[src/rtl/fetch_request_sequencer_pkg.sv]
// Shared parameters for the fetch request sequencer: datapath width, boot
// address, sequential PC step, FSM state encodings and next-PC selector.
package fetch_request_sequencer_pkg;

    localparam int                    WORD_WIDTH  = 32;
    localparam logic [WORD_WIDTH-1:0] BOOT_ADDR   = 32'h0000_1000;
    localparam logic [WORD_WIDTH-1:0] INSTR_BYTES = WORD_WIDTH'(4);

    // REQ issues a read, WAIT has one outstanding, HOLD presents a stalled word.
    typedef enum logic [1:0] {
        FS_REQ  = 2'd0,
        FS_WAIT = 2'd1,
        FS_HOLD = 2'd2
    } fetch_state_e;

    // Source of the next fetch PC.
    typedef enum logic [1:0] {
        PC_HOLD     = 2'd0,
        PC_SEQ      = 2'd1,
        PC_REDIRECT = 2'd2
    } pc_sel_e;

    // Redirect targets are forced onto an instruction boundary.
    function automatic logic [WORD_WIDTH-1:0] word_align(input logic [WORD_WIDTH-1:0] addr);
        return addr & ~{{(WORD_WIDTH-2){1'b0}}, 2'b11};
    endfunction

endpackage

[src/rtl/fetch_request_sequencer_next_pc.sv]
// Next-PC mux for the fetch sequencer: keep the current PC, step past the
// word just fetched, or take an aligned redirect target.
module fetch_next_pc
    import fetch_request_sequencer_pkg::*;
(
    input  pc_sel_e               sel_in,
    input  logic [WORD_WIDTH-1:0] pc_in,
    input  logic [WORD_WIDTH-1:0] fetch_addr_in,
    input  logic [WORD_WIDTH-1:0] redirect_addr_in,
    output logic [WORD_WIDTH-1:0] pc_out
);

    // Select the next PC; the sequential step wraps naturally at 2^WORD_WIDTH.
    always_comb begin
        // NOTE: assign a default before the case so no path leaves pc_out unassigned (no latch).
        pc_out = pc_in;
        unique case (sel_in)
            PC_SEQ:      pc_out = fetch_addr_in + INSTR_BYTES;
            PC_REDIRECT: pc_out = word_align(redirect_addr_in);
            default:     pc_out = pc_in;
        endcase
    end

endmodule

[src/rtl/fetch_request_sequencer.sv]
// Fetch request sequencer: owns the fetch PC (rm0), issues one I-cache read
// per instruction, waits for completion and presents {rm0, instruction, valid}
// to the fetch pipeline registers. Handles decode stall and branch redirects;
// a redirect that overtakes an outstanding read marks it to be discarded.
module fetch_request_sequencer
    import fetch_request_sequencer_pkg::*;
(
    input  logic                  clk,
    input  logic                  rst_n,
    input  logic                  stall_in,
    input  logic                  redirect_in,
    input  logic [WORD_WIDTH-1:0] redirect_addr_in,
    output logic                  cache_req_out,
    output logic [WORD_WIDTH-1:0] cache_addr_out,
    input  logic                  cache_op_done_in,
    input  logic [WORD_WIDTH-1:0] cache_data_in,
    output logic [WORD_WIDTH-1:0] rm0_out,
    output logic [WORD_WIDTH-1:0] instruction_out,
    output logic                  valid_out
);

    fetch_state_e          state_q, state_d;
    logic [WORD_WIDTH-1:0] pc_q, pc_d;
    logic                  kill_q, kill_d;
    logic                  cache_req_q, cache_req_d;
    logic [WORD_WIDTH-1:0] cache_addr_q, cache_addr_d;
    logic [WORD_WIDTH-1:0] rm0_q, rm0_d;
    logic [WORD_WIDTH-1:0] instr_q, instr_d;
    logic                  valid_q, valid_d;
    pc_sel_e               pc_sel;

    fetch_next_pc u_next_pc (
        .sel_in           (pc_sel),
        .pc_in            (pc_q),
        .fetch_addr_in    (cache_addr_q),
        .redirect_addr_in (redirect_addr_in),
        .pc_out           (pc_d)
    );

    // Next-state and output decode; every register holds unless a branch below moves it.
    always_comb begin
        state_d      = state_q;
        kill_d       = kill_q;
        cache_req_d  = cache_req_q;
        cache_addr_d = cache_addr_q;
        rm0_d        = rm0_q;
        instr_d      = instr_q;
        valid_d      = valid_q;
        pc_sel       = PC_HOLD;

        unique case (state_q)
            FS_REQ: begin
                // Any presented word lasts only the one cycle spent in REQ.
                valid_d = 1'b0;
                if (redirect_in) begin
                    // The request is only raised on leaving REQ, so nothing is in
                    // flight yet: re-issue from the new PC on the next cycle.
                    pc_sel = PC_REDIRECT;
                end else begin
                    cache_req_d  = 1'b1;
                    cache_addr_d = pc_q;
                    state_d      = FS_WAIT;
                end
            end

            FS_WAIT: begin
                valid_d = 1'b0;
                if (cache_op_done_in) begin
                    cache_req_d = 1'b0;
                    kill_d      = 1'b0;
                    if (redirect_in) begin
                        // Word returned in the same cycle as a redirect is stale.
                        pc_sel  = PC_REDIRECT;
                        state_d = FS_REQ;
                    end else if (kill_q) begin
                        // Completion of a read overtaken by an earlier redirect.
                        state_d = FS_REQ;
                    end else begin
                        rm0_d   = cache_addr_q;
                        instr_d = cache_data_in;
                        valid_d = 1'b1;
                        pc_sel  = PC_SEQ;
                        state_d = stall_in ? FS_HOLD : FS_REQ;
                    end
                end else if (redirect_in) begin
                    // Keep the handshake going but drop whatever comes back.
                    pc_sel = PC_REDIRECT;
                    kill_d = 1'b1;
                end
            end

            FS_HOLD: begin
                // Outputs stay frozen with valid high until decode accepts them.
                if (redirect_in) begin
                    pc_sel  = PC_REDIRECT;
                    valid_d = 1'b0;
                    state_d = FS_REQ;
                end else if (!stall_in) begin
                    valid_d = 1'b0;
                    state_d = FS_REQ;
                end
            end

            default: begin
                state_d     = FS_REQ;
                cache_req_d = 1'b0;
                valid_d     = 1'b0;
                kill_d      = 1'b0;
            end
        endcase
    end

    // State and output registers with synchronous active-low reset.
    always_ff @(posedge clk) begin
        // NOTE: non-blocking assignments so every register samples pre-edge values.
        if (!rst_n) begin
            state_q      <= FS_REQ;
            pc_q         <= BOOT_ADDR;
            kill_q       <= 1'b0;
            cache_req_q  <= 1'b0;
            cache_addr_q <= '0;
            rm0_q        <= '0;
            instr_q      <= '0;
            valid_q      <= 1'b0;
        end else begin
            state_q      <= state_d;
            pc_q         <= pc_d;
            kill_q       <= kill_d;
            cache_req_q  <= cache_req_d;
            cache_addr_q <= cache_addr_d;
            rm0_q        <= rm0_d;
            instr_q      <= instr_d;
            valid_q      <= valid_d;
        end
    end

    assign cache_req_out   = cache_req_q;
    assign cache_addr_out  = cache_addr_q;
    assign rm0_out         = rm0_q;
    assign instruction_out = instr_q;
    assign valid_out       = valid_q;

endmodule

[config.mk]
export PLATFORM = asap7
export DESIGN_NAME = fetch_request_sequencer
export DESIGN_NICKNAME = d
export VERILOG_FILES = /design/src/rtl/fetch_request_sequencer_pkg.sv /design/src/rtl/fetch_request_sequencer_next_pc.sv /design/src/rtl/fetch_request_sequencer.sv
export SDC_FILE = /design/constraint.sdc
export NUM_CORES = 1
export LEC_CHECK = 0
export BUFFER_PORTS_ARGS = -buffer_cell BUFx4_ASAP7_75t_R
export CAP_MARGIN = 20
export CORE_UTILIZATION = 35
export CORNER = TC
export CTS_BUF_LIST = BUFx2_ASAP7_75t_R BUFx4_ASAP7_75t_R BUFx8_ASAP7_75t_R
export CTS_CLUSTER_DIAMETER = 8
export DETAILED_ROUTE_END_ITERATION = 10
export GPL_TIMING_DRIVEN = 0
export PLACE_DENSITY = 0.66
export SYNTH_ARGS = -nofsm -noshare
export SYNTH_HDL_FRONTEND = slang
export SYNTH_SLANG_ARGS = --single-unit
[constraint.sdc]
# times in ps, capacitances in fF
create_clock -name clk -period 504 [get_ports clk]
set_input_delay 25.2 -clock clk [delete_from_list [all_inputs] [get_ports clk]]
set_output_delay 25.2 -clock clk [all_outputs]
set_load 0.5 [all_outputs]
# Word-level counts from Yosys, hierarchy flattened
# Index checks and enable logic that the tools add are counted.
# op_classes
add_sub_neg	1
multipliers	0
div_mod_pow	0
magnitude_cmp	0
eq_ne	8
n_shift	0
muxes	26
bitwise	4
n_reduce_logical	8
# ops
cell	n
32-bit case mux with 2 select lines	1
32-bit by 3-bit adder with 32-bit output, second input constant	1
2-bit two-way mux	10
1-bit two-way mux	10
3-bit inequality test, second input constant	2
2-bit case mux with 3 select lines	1
3-bit AND reduction	2
2-bit by 1-bit == test with 1-bit output, second input constant	2
2-bit == test, second input constant	2
2-bit inequality test, second input constant	2
1-bit NOT	4
1-bit case mux with 2 select lines	2
2-bit case mux with 2 select lines	1
2-bit AND reduction	2
4-bit AND reduction	1
1-bit case mux with 3 select lines	1
2-bit zero test	1
2-bit nonzero test	1
2-bit OR reduction	1
# totals
regBits	133
latch_bits	0
ram_bits	0
romBits	0
input_bits	69
elab_cells	55
mem_count	0

# Longest topological paths before layout
# Gate-level depths: netlist of run 1.
# logic_depth
ltp_word	6
depth_mapped	7
mapped_depth_nobuf	5

# By module
# Synthesis of run 1 repeated with hierarchy kept, for this count alone.
# hier_totals
hier_cells	770
area_unflattened_um2	96.534
# modules_own_cells
mod	n_inst	cells_per_inst	area_each_um2	seq_area_each_um2
fetch_request_sequencer	1	548	72.463	38.783
fetch_next_pc	1	222	24.072	0.000

# Worst setup path before layout of run 1
# No wires, ideal clock.
# synth_path
path_kind	register to register
from	register cache_addr_q[8] (netlist: cache_addr_out[8])
to	register pc_q[26]
arrival_ps	272.0
t_required_ps	483.6
slack_ps	211.5
stages_incl_launch_ff	7
path_buffers	1
synth_period_minus_slack_ps	292.5
cell_sequence	DFFHQNx1 -> OR5x1 -> OR4x1 -> BUFx6f -> OR4x1 -> OAI21x1 -> AO32x1
# synth_via
elab_chain_cells	2
# synth_lines
item	line	source
from (decl)	fetch_request_sequencer.sv:26	logic [WORD_WIDTH-1:0] cache_addr_q, cache_addr_d;
from (signal assigned)	fetch_request_sequencer.sv:130	cache_addr_q <= cache_addr_d;
32-bit by 3-bit adder with 32-bit output	fetch_request_sequencer_next_pc.sv:18	PC_SEQ: pc_out = fetch_addr_in + INSTR_BYTES;
32-bit case mux with 2 select lines	fetch_request_sequencer_next_pc.sv:17	unique case (sel_in)
to (signal assigned)	fetch_request_sequencer.sv:127	pc_q <= pc_d;
to (decl)	fetch_request_sequencer.sv:23	logic [WORD_WIDTH-1:0] pc_q, pc_d;
# No other way between the ends.
# A chain may end at the register's enable or synchronous reset.

# Final worst setup path of run 1
# layout_path
from	register state_q[1]
to	register rm0_q[15] (netlist: rm0_out[15])
# layout_via
elab_chain_cells	2
# layout_lines
item	line	source
from (decl)	fetch_request_sequencer.sv:22	fetch_state_e state_q, state_d;
from (signal assigned)	fetch_request_sequencer.sv:126	state_q <= state_d;
2-bit by 1-bit == test with 1-bit output	fetch_request_sequencer.sv:51	unique case (state_q)
4-bit AND reduction (no source line)	-	
to (signal assigned)	fetch_request_sequencer.sv:131	rm0_q <= rm0_d;
to (decl)	fetch_request_sequencer.sv:27	logic [WORD_WIDTH-1:0] rm0_q, rm0_d;
# No other way between the ends.

==> metrics.md, run 1 <==
| Metric | Value |
|---|---|
| Mapped cell area | `86.9 µm²` |
| Clock Skew | `5.12 ps` |
| Multi-input logic area | `39.4 µm²` |
| Worst r2r dst | `rm0_out[15]$_SDFFE_PN0P_` |
| Initial core utilization | `35.3%` |
| Most used cell, CP | `BUFx2` |
| CP bufs+invs | `4` |
| Lkg Pwr | `112 nW` |
| Register area share after synthesis | `44.7%` |
| Pwr/cell area | `6450 nW/µm²` |
| FP Rows | `58` |
| Register area | `~39 µm²` |
| Setup crit start kind | `flip-flop` |
| Core area | `~250 µm²` |
| P&R area growth vs syn | `30.7%` |
| Syn_nets | `742` |
| Cell variety after synth | `26` |
| Clk Latency, worst-skew pair | `79 ps` |
| Cell count along the critical path | `7` |
| PortBufs | `~160` |
| CTS tree | `done` |
| XOR/XNOR Fraction of Synth Area | `1.33%` |
| R2R Setup Slk | `170 ps` |
| Peak VDD IR | `2.70 mV` |
| Antenna Violating Nets Remaining | `0` |
| DPL Wire Length | `1.70 mm` |
| Die height | `17.8 µm` |
| Critical setup path kind | `reg -> reg` |
| Vias per inst | `6.82` |
| ANT cells | `0` |
| GR Util All Layers | `approximately 8.7%` |
| Tightest Pin Transition | `65.0 ps` |
| Via count | `6931` |
| WHS | `3.42 ps` |
| Grt ovf | `0` |
| Max-Cap Viols | `0` |
| Max frequency | `3.00 GHz` |
| Status | `complete, no violations` |
| M4 WL post-DR | `roughly 230 µm` |
| Root Driver | `BUFx4` |
| Setup crit end | `rm0_out[15]$_SDFFE_PN0P_` |
| CP max stage cell | `DFFHQNx1` |
| Clock transition at the registers of the reported paths | `~17 ps` |
| Maximum level of the CTS H-tree | `4` |
| YS warnings | `1` |
| Non-Filler Instances | `between 1000 and 1500` |
| M3 wire len | `1.02 mm` |
| Post-CTS setup buffer count | `0` |
| Simple-gate share of the synthesized area | `approximately a fifth` |
| R2r worst-path depth | `7` |
| CP Launch Point | `state_q[1]$_SDFFE_PN0P_` |
| Max stage delay on crit path | `77 ps` |
| DRC errors left | `0` |
| Routed M2 length | `970 µm` |
| First-pass GRT wire length | `approximately 3.5 mm` |
| GPL Wtd Cong | `0.551` |
| #FFs+latches synth | `133` |
| Top-Level Pins | `167` |
| Largest net degree at the start of global routing | `17` |
| Hold path cells | `3` |
| Routed length per placed instance | `2.25 µm` |
| Hold Crit Class | `in -> reg` |
| Initial drt markers | `around 150` |
| Nets@finish | `956` |
| Ratio of cells with drive above 1 in the final layout | `49.3%` |
| Worst setup EP type | `flip-flop` |
| CP Data Required Time | `569 ps` |
| Fin. max-slew vios | `0` |
| Die area | `between 300 and 400 µm²` |
| Largest fanout on the critical path | `10` |
| Vias in the first global route | `6374` |
| Syn Area/Cell | `~0.13 µm²` |
| Max layer used | `M6` |
| Crit Reg-Reg Startpoint | `state_q[1]$_SDFFE_PN0P_` |
| Cells after synthesis | `673` |
| # fillers | `1269` |
| DRT Pass-1 Iters | `4` |
| CP top delay family | `buffers and inverters` |
| RSZ-0062 raised after global routing | `no` |
| Die X-Extent | `between 15 and 20 µm` |
| Adder-Cell Fraction of Synth Area | `0%` |
| Minimum clock period | `between 300 and 400 ps` |
| TritonCTS buffer count | `17` |
| Post-synthesis compound-gate area fraction | `24.0%` |
| Final hold violation count | `0` |
| Period utilisation layout | `66.2%` |
| Arrival time worst endpoint | `398 ps` |
| Final wirelength | `roughly 2.3 mm` |
| Largest family of logic cells by synthesized area | `compound AO/OA/AOI/OAI gates` |
| Setup_tns | `0 ps` |
| Placed insts | `953` |
| Final setup violation count | `0` |
| Slew Limit Headroom | `roughly four fifths` |
| CP Cell Sequence | `INVx1 > OR5x1 > BUFx2 > BUFx2 > BUFx2 > NAND2x1 > OA211x2` |
| Sink Count | `133` |
| CTS Buffer Depth | `2` |
## cells in the final DEF (no fill, tap or decap), drive strengths merged
master  count
AND2        9
AND3       10
AND4        3
AND5        3
AO21        8
AO22       33
AO221       3
AO32       15
BUF       270
DFFHQN    133
INV       120
NAND2      71
NOR2       28
NOR3        2
OA21       16
OA211      95
OAI21       8
OR2        40
OR3        13
OR4         7
OR5         6
XNOR2       6
XOR2        1
## state kept, by name, summed over array words and instances, names as in the netlist
name,count
kill_q,1
pc_q,32
cache_req_out,1
rm0_out,32
state_q,2
cache_addr_out,32
valid_out,1
instruction_out,32
## worst min-delay path by stage
| stage | slack (ps) | startpoint | endpoint |
|---|---|---|---|
| global route | 0.07 | redirect_addr_in[21] | pc_q[21]$_SDFFE_PN0P_ |
| global placement | 54 | stall_in | state_q[1]$_SDFFE_PN0P_ |
| finish | 3 | redirect_addr_in[21] | pc_q[21]$_SDFFE_PN0P_ |
| CTS | 0.9 | redirect_addr_in[27] | pc_q[27]$_SDFFE_PN0P_ |
| detailed placement | 54 | stall_in | state_q[1]$_SDFFE_PN0P_ |
| floorplan | 27 | stall_in | state_q[1]$_SDFFE_PN0P_ |
## cell families after synthesis
group	count (synthesis)
buffers and inverters	163
AOI/OAI and AO/OA	178
xor gates and xnor gates	7
and+or+nand+nor	192
DFF	133
## power by group
group	switching [mW]	internal, mW
Clock	0.122	0.144
Sequential	0.0145	0.337
Combinational	0.0483	0.0679
Total	0.185	0.548
## per-stage QoR
| step | utilization, % | area [µm²] | power, mW | setup slack, ps |
|---|---|---|---|---|
| finish | 46.1 | 114 | 0.733 | 170 |
| global route | 46.1 | 114 | 0.752 | 156 |
| CTS | 46.1 | 113 | 0.736 | 172 |
| detailed placement | 43.5 | 107 | 0.474 | 172 |
| global placement | 43.5 | 107 | 0.474 | 171 |
| floorplan | - | 86.9 | 0.425 | 212 |
## timing repair
action	CTS	global route
resized for setup	0	0
endpoints found under the hold margin	29	2
hold buffers	29	2
## layout make-up
type / instances / area share, %
Inverter: 112 / 4.31
Clock buffer: 24 / 3.27
Buffer: 51 / 3.34
Clock inverter: 8 / 0.526
Multi-Input combinational cell: 377 / 34.7
Sequential cell: 133 / 34.2
Timing Repair Buffer: 195 / 16.7
Tap cell: 116 / 2.98
## synth_stat cells (all sizes together)
cell / number / share of area (%)
AO32: 15 / 2.0
AND2: 9 / 0.91
NAND2: 71 / 7.2
OA211: 95 / 13
OR3: 13 / 1.3
XNOR2: 6 / 1.1
OA21: 16 / 1.9
DFFHQN: 133 / 45
BUF: 51 / 4.4
AO21: 8 / 0.81
AND5: 3 / 0.40
AO221: 3 / 0.50
AO22: 33 / 5.0
NOR3: 2 / 0.37
NOR2: 28 / 2.8
XOR2: 1 / 0.18
AND4: 3 / 0.35
AND3: 10 / 1.0
OR2: 40 / 4.0
OR5: 6 / 0.81
OR4: 7 / 0.82
INV: 112 / 5.6
OAI21: 8 / 1.1
## layer usage
metal	GRT usage, %	vias up
M1	-	2705
M2	21.5	3690
M3	15.9	450
M4	3.15	84
M5	2.22	2
M6	0	0
M7	0	-
## worst min-delay path: cells and delay by family
kind	cells	cell delay, ps
buf+inv	1	22
compound gates	2	48
(Power assumes the default switching activity.)
==> inputs of run 2 (changes only) <==
--- a/config.mk
+++ b/config.mk
@@ -5,6 +5,7 @@
 export SDC_FILE = /design/constraint.sdc
 export NUM_CORES = 1
 export LEC_CHECK = 0
+export ABC_AREA = 1
 export BUFFER_PORTS_ARGS = -buffer_cell BUFx4_ASAP7_75t_R
 export CAP_MARGIN = 20
 export CORE_UTILIZATION = 35
@@ -13,7 +14,7 @@
 export CTS_CLUSTER_DIAMETER = 8
 export DETAILED_ROUTE_END_ITERATION = 10
 export GPL_TIMING_DRIVEN = 0
-export PLACE_DENSITY = 0.66
+export PLACE_DENSITY = 0.65
 export SYNTH_ARGS = -nofsm -noshare
 export SYNTH_HDL_FRONTEND = slang
 export SYNTH_SLANG_ARGS = --single-unit
==> constraint.sdc (replaced) <==
# times in ps, capacitances in fF
create_clock -name clk -period 325 [get_ports clk]
set_input_delay 16.25 -clock clk [delete_from_list [all_inputs] [get_ports clk]]
set_output_delay 16.25 -clock clk [all_outputs]
set_load 0.5 [all_outputs]
==> metrics.md, run 2 <==
| Metric | Value |
|---|---|
| Status | `complete, no violations` |
| Final wirelength | `2.62 mm (+15%)` |
| CP Data Required Time | `393 ps (-176 ps)` |
| Most common cell after layout, fill and taps aside | `BUFx2` |
| Fin. max-slew vios | `0 (unchanged)` |
| Placed insts | `1065 (+12%)` |
| Die height | `18.7 µm (+5.2%)` |
| Crit Reg-Reg Startpoint | `state_q[0]$_SDFFE_PN0P_` |
| Core area | `274 µm² (+11%)` |
| #FFs+latches synth | `133 (unchanged)` |
| Tightest Pin Transition | `151 ps (+85.9 ps)` |
| Slew Limit Headroom | `52.8% (-27 points)` |
| Peak VDD IR | `3.62 mV (+34%)` |
| ANT cells | `0 (unchanged)` |
| Async SR Flop Fraction | `0% (unchanged)` |
| DRC errors left | `0 (unchanged)` |
| Cells after synthesis | `779 (+16%)` |
| Maximum level of the CTS H-tree | `4 (unchanged)` |
| Final hold violation count | `0 (unchanged)` |
| GR Util All Layers | `9.22% (+0.52 points)` |
| Die area | `349 µm² (+11%)` |
| Initial drt markers | `128 (-15%)` |
| Hold Crit Class | `in -> reg` |
| TritonCTS buffer count | `17 (unchanged)` |
| Register area share after synthesis | `39.8% (-4.8 points)` |
| Minimum clock period | `295 ps (-38.7 ps)` |
| Clk Latency, worst-skew pair | `80 ps (about the same)` |
| Via count | `7963 (+15%)` |
| Post-layout util | `48.7% (+2.6 points)` |
| Post-route cell area | `134 µm² (+18%)` |
| Final setup violation count | `0 (unchanged)` |
| Initial core utilization | `35.6% (+0.27 points)` |
| Mapped cell area | `97.4 µm² (+12%)` |
| Syn Area/Cell | `0.125 µm² (-3.1%)` |
| Most frequent cells in the layout | `194 x BUFx2, 165 x BUFx4, 133 x DFFHQNx1, 126 x INVx1, 124 x OA21x2` |
| DRT Pass-1 Iters | `3 (-1)` |
| Period utilisation layout | `90.8% (+25 points)` |
| Antenna Violating Nets Remaining | `0 (unchanged)` |
| Max-Cap Viols | `0 (unchanged)` |
| Clock transition at the registers of the reported paths | `18 ps (about the same)` |
| Sink Count | `133 (unchanged)` |
| Place WS | `38.9 ps (-133 ps)` |
| Non-Filler Instances | `1256 (+24%)` |
| GPL Wtd Cong | `0.546 (-0.94%)` |
| Nets@finish | `1190 (+24%)` |
| Synth area leader | `DFFHQNx1` |
| Largest net degree at the start of global routing | `17 (unchanged)` |
| Critical setup path kind | `reg -> reg` |
| Top-Level Pins | `167 (unchanged)` |
| Post-CTS Resized | `0 (unchanged)` |
| Arrival time worst endpoint | `363 ps (-35 ps)` |
| YS warnings | `1 (unchanged)` |
| Worst r2r dst | `instruction_out[27]$_SDFFE_PN0P_` |
| Largest fanout on the critical path | `10 (unchanged)` |
| Lkg Pwr | `129 nW (+16%)` |
| Die X-Extent | `18.7 µm (+5.2%)` |
| CTS tree | `done` |
| Placed inst area | `118 µm² (+10%)` |
| Max frequency | `3.39 GHz (+13%)` |
| Synth top area cells | `DFFHQNx1 40%, OA21x2 13%, AOI21x1 8.3%` |
| Worst Setup Slack, final | `29.8 ps (-140 ps)` |
| Root Driver | `BUFx4` |
| Ratio of cells with drive above 1 in the final layout | `48.2% (-1.1 points)` |
| PortBufs | `164 (unchanged)` |
| Vias in the first global route | `7542 (+18%)` |
| CTS Buffer Depth | `2 (unchanged)` |
| P&R area growth vs syn | `37.1%` |
| Routed length per placed instance | `2.09 µm (-7.1%)` |
| Most frequent cells after synthesis | `133 x DFFHQNx1, 126 x INVx1, 124 x OA21x2` |
| Clock Skew | `4.98 ps (-0.141 ps)` |
| First-pass GRT wire length | `3.97 mm (+14%)` |
| Setup_tns | `0 ps (unchanged)` |
| Most common cell in the synthesized netlist | `DFFHQNx1` |
| Grt ovf | `0 (unchanged)` |
| Ys flop type | `DFFHQNx1` |
| Pwr/cell area | `8780 nW/µm² (+36%)` |
| CP Launch Point | `state_q[0]$_SDFFE_PN0P_` |
| Cell variety after synth | `28 (+7.7%)` |
| Setup crit start kind | `flip-flop` |
| DPL Wire Length | `1.88 mm (+11%)` |
| Setup crit end | `instruction_out[27]$_SDFFE_PN0P_` |
| Vias per inst | `6.34 (-7.1%)` |
| Syn_nets | `848 (+14%)` |
| RSZ-0062 raised after global routing | `no` |
| FP Rows | `61 (+5.2%)` |
| R2r worst-path depth | `8 (+1)` |
| Share of the synthesized area in the top cell type | `39.8% (-4.8 points)` |
| R2R Setup Slk | `30 ps (-140 ps)` |
| Worst setup EP type | `flip-flop` |
[run 2: worst min path at each step]
stage	startpoint	endpoint	cells after the start
2_1_floorplan	redirect_addr_in[4]	pc_q[4]$_SDFFE_PN0P_	2
3_3_place_gp	redirect_addr_in[5]	pc_q[5]$_SDFFE_PN0P_	3
4_1_cts	redirect_addr_in[14]	pc_q[14]$_SDFFE_PN0P_	5
6_report	redirect_addr_in[30]	pc_q[30]$_SDFFE_PN0P_	6
5_1_grt	redirect_addr_in[10]	pc_q[10]$_SDFFE_PN0P_	5
3_5_place_dp	cache_data_in[10]	instruction_out[10]$_SDFFE_PN0P_	2
[run 2: cell type report]
| cell class | count | area (µm²) |
|---|---|---|
| Fill cell | 1449 | 140 |
| Multi-Input combinational cell | 473 | 49.2 |
| Sequential cell | 133 | 38.8 |
| Timing Repair Buffer | 323 | 28.3 |
| Inverter | 129 | 5.79 |
| Buffer | 44 | 3.66 |
| Tap cell | 122 | 3.56 |
| Clock buffer | 17 | 2.90 |
| Clock inverter | 15 | 1.31 |
[run 2: metal layers]
layer	up-vias	part of all wire [%]	wire length [µm]	GRT usage [%]
M7	-	0	0	0
M6	0	0	0	0
M5	0	2.8	74	2.53
M4	104	8.7	229	2.58
M3	433	48	1270	18.3
M2	4240	40	1050	21.6
M1	3186	-	-	-
[run 2: report_power, final]
group	leakage, nW	total, mW	internal [mW]	switching (mW)
logic	93.8	0.224	0.122	0.102
clock network	5.47	0.410	0.193	0.216
registers	29.6	0.540	0.518	0.0212
total	129	1.17	0.834	0.339
[run 2: logic make-up (layout without fill, tap and decap cells)]
group | count (synthesis) | after routing | synth area share (%)
flops | 133 | 133 | 39.8
simple gates | 195 | 195 | 18.4
buf+inv | 173 | 528 | 9.70
compound gates | 274 | 274 | 31.4
xor+xnor | 4 | 4 | 0.659
[run 2: metrics by stage]
| stage | hold slack [ps] | power, mW |
|---|---|---|
| after floorplan | 24.4 | 0.674 |
| after global placement | 51.0 | 0.749 |
| after detailed placement | 51.2 | 0.749 |
| after CTS | 0.0260 | 1.18 |
| after global routing | 0.354 | 1.20 |
| final | 2.20 | 1.17 |
[run 2: repair_timing]
action                     4_1_cts  5_1_grt
setup endpoints to repair        0        0
hold buffers                   150        9
hold endpoints to repair        65        9
setup buffers                    0        0
[run 2: worst max-delay path, cell delays in order (launching register included)]
cell	delay, ps
DFFHQNx1	55
BUFx6f	24
INVx2	9
AND3x1	19
NAND2x1	43
BUFx3	48
BUFx3	36
OA21x2	26
BUFx2	17
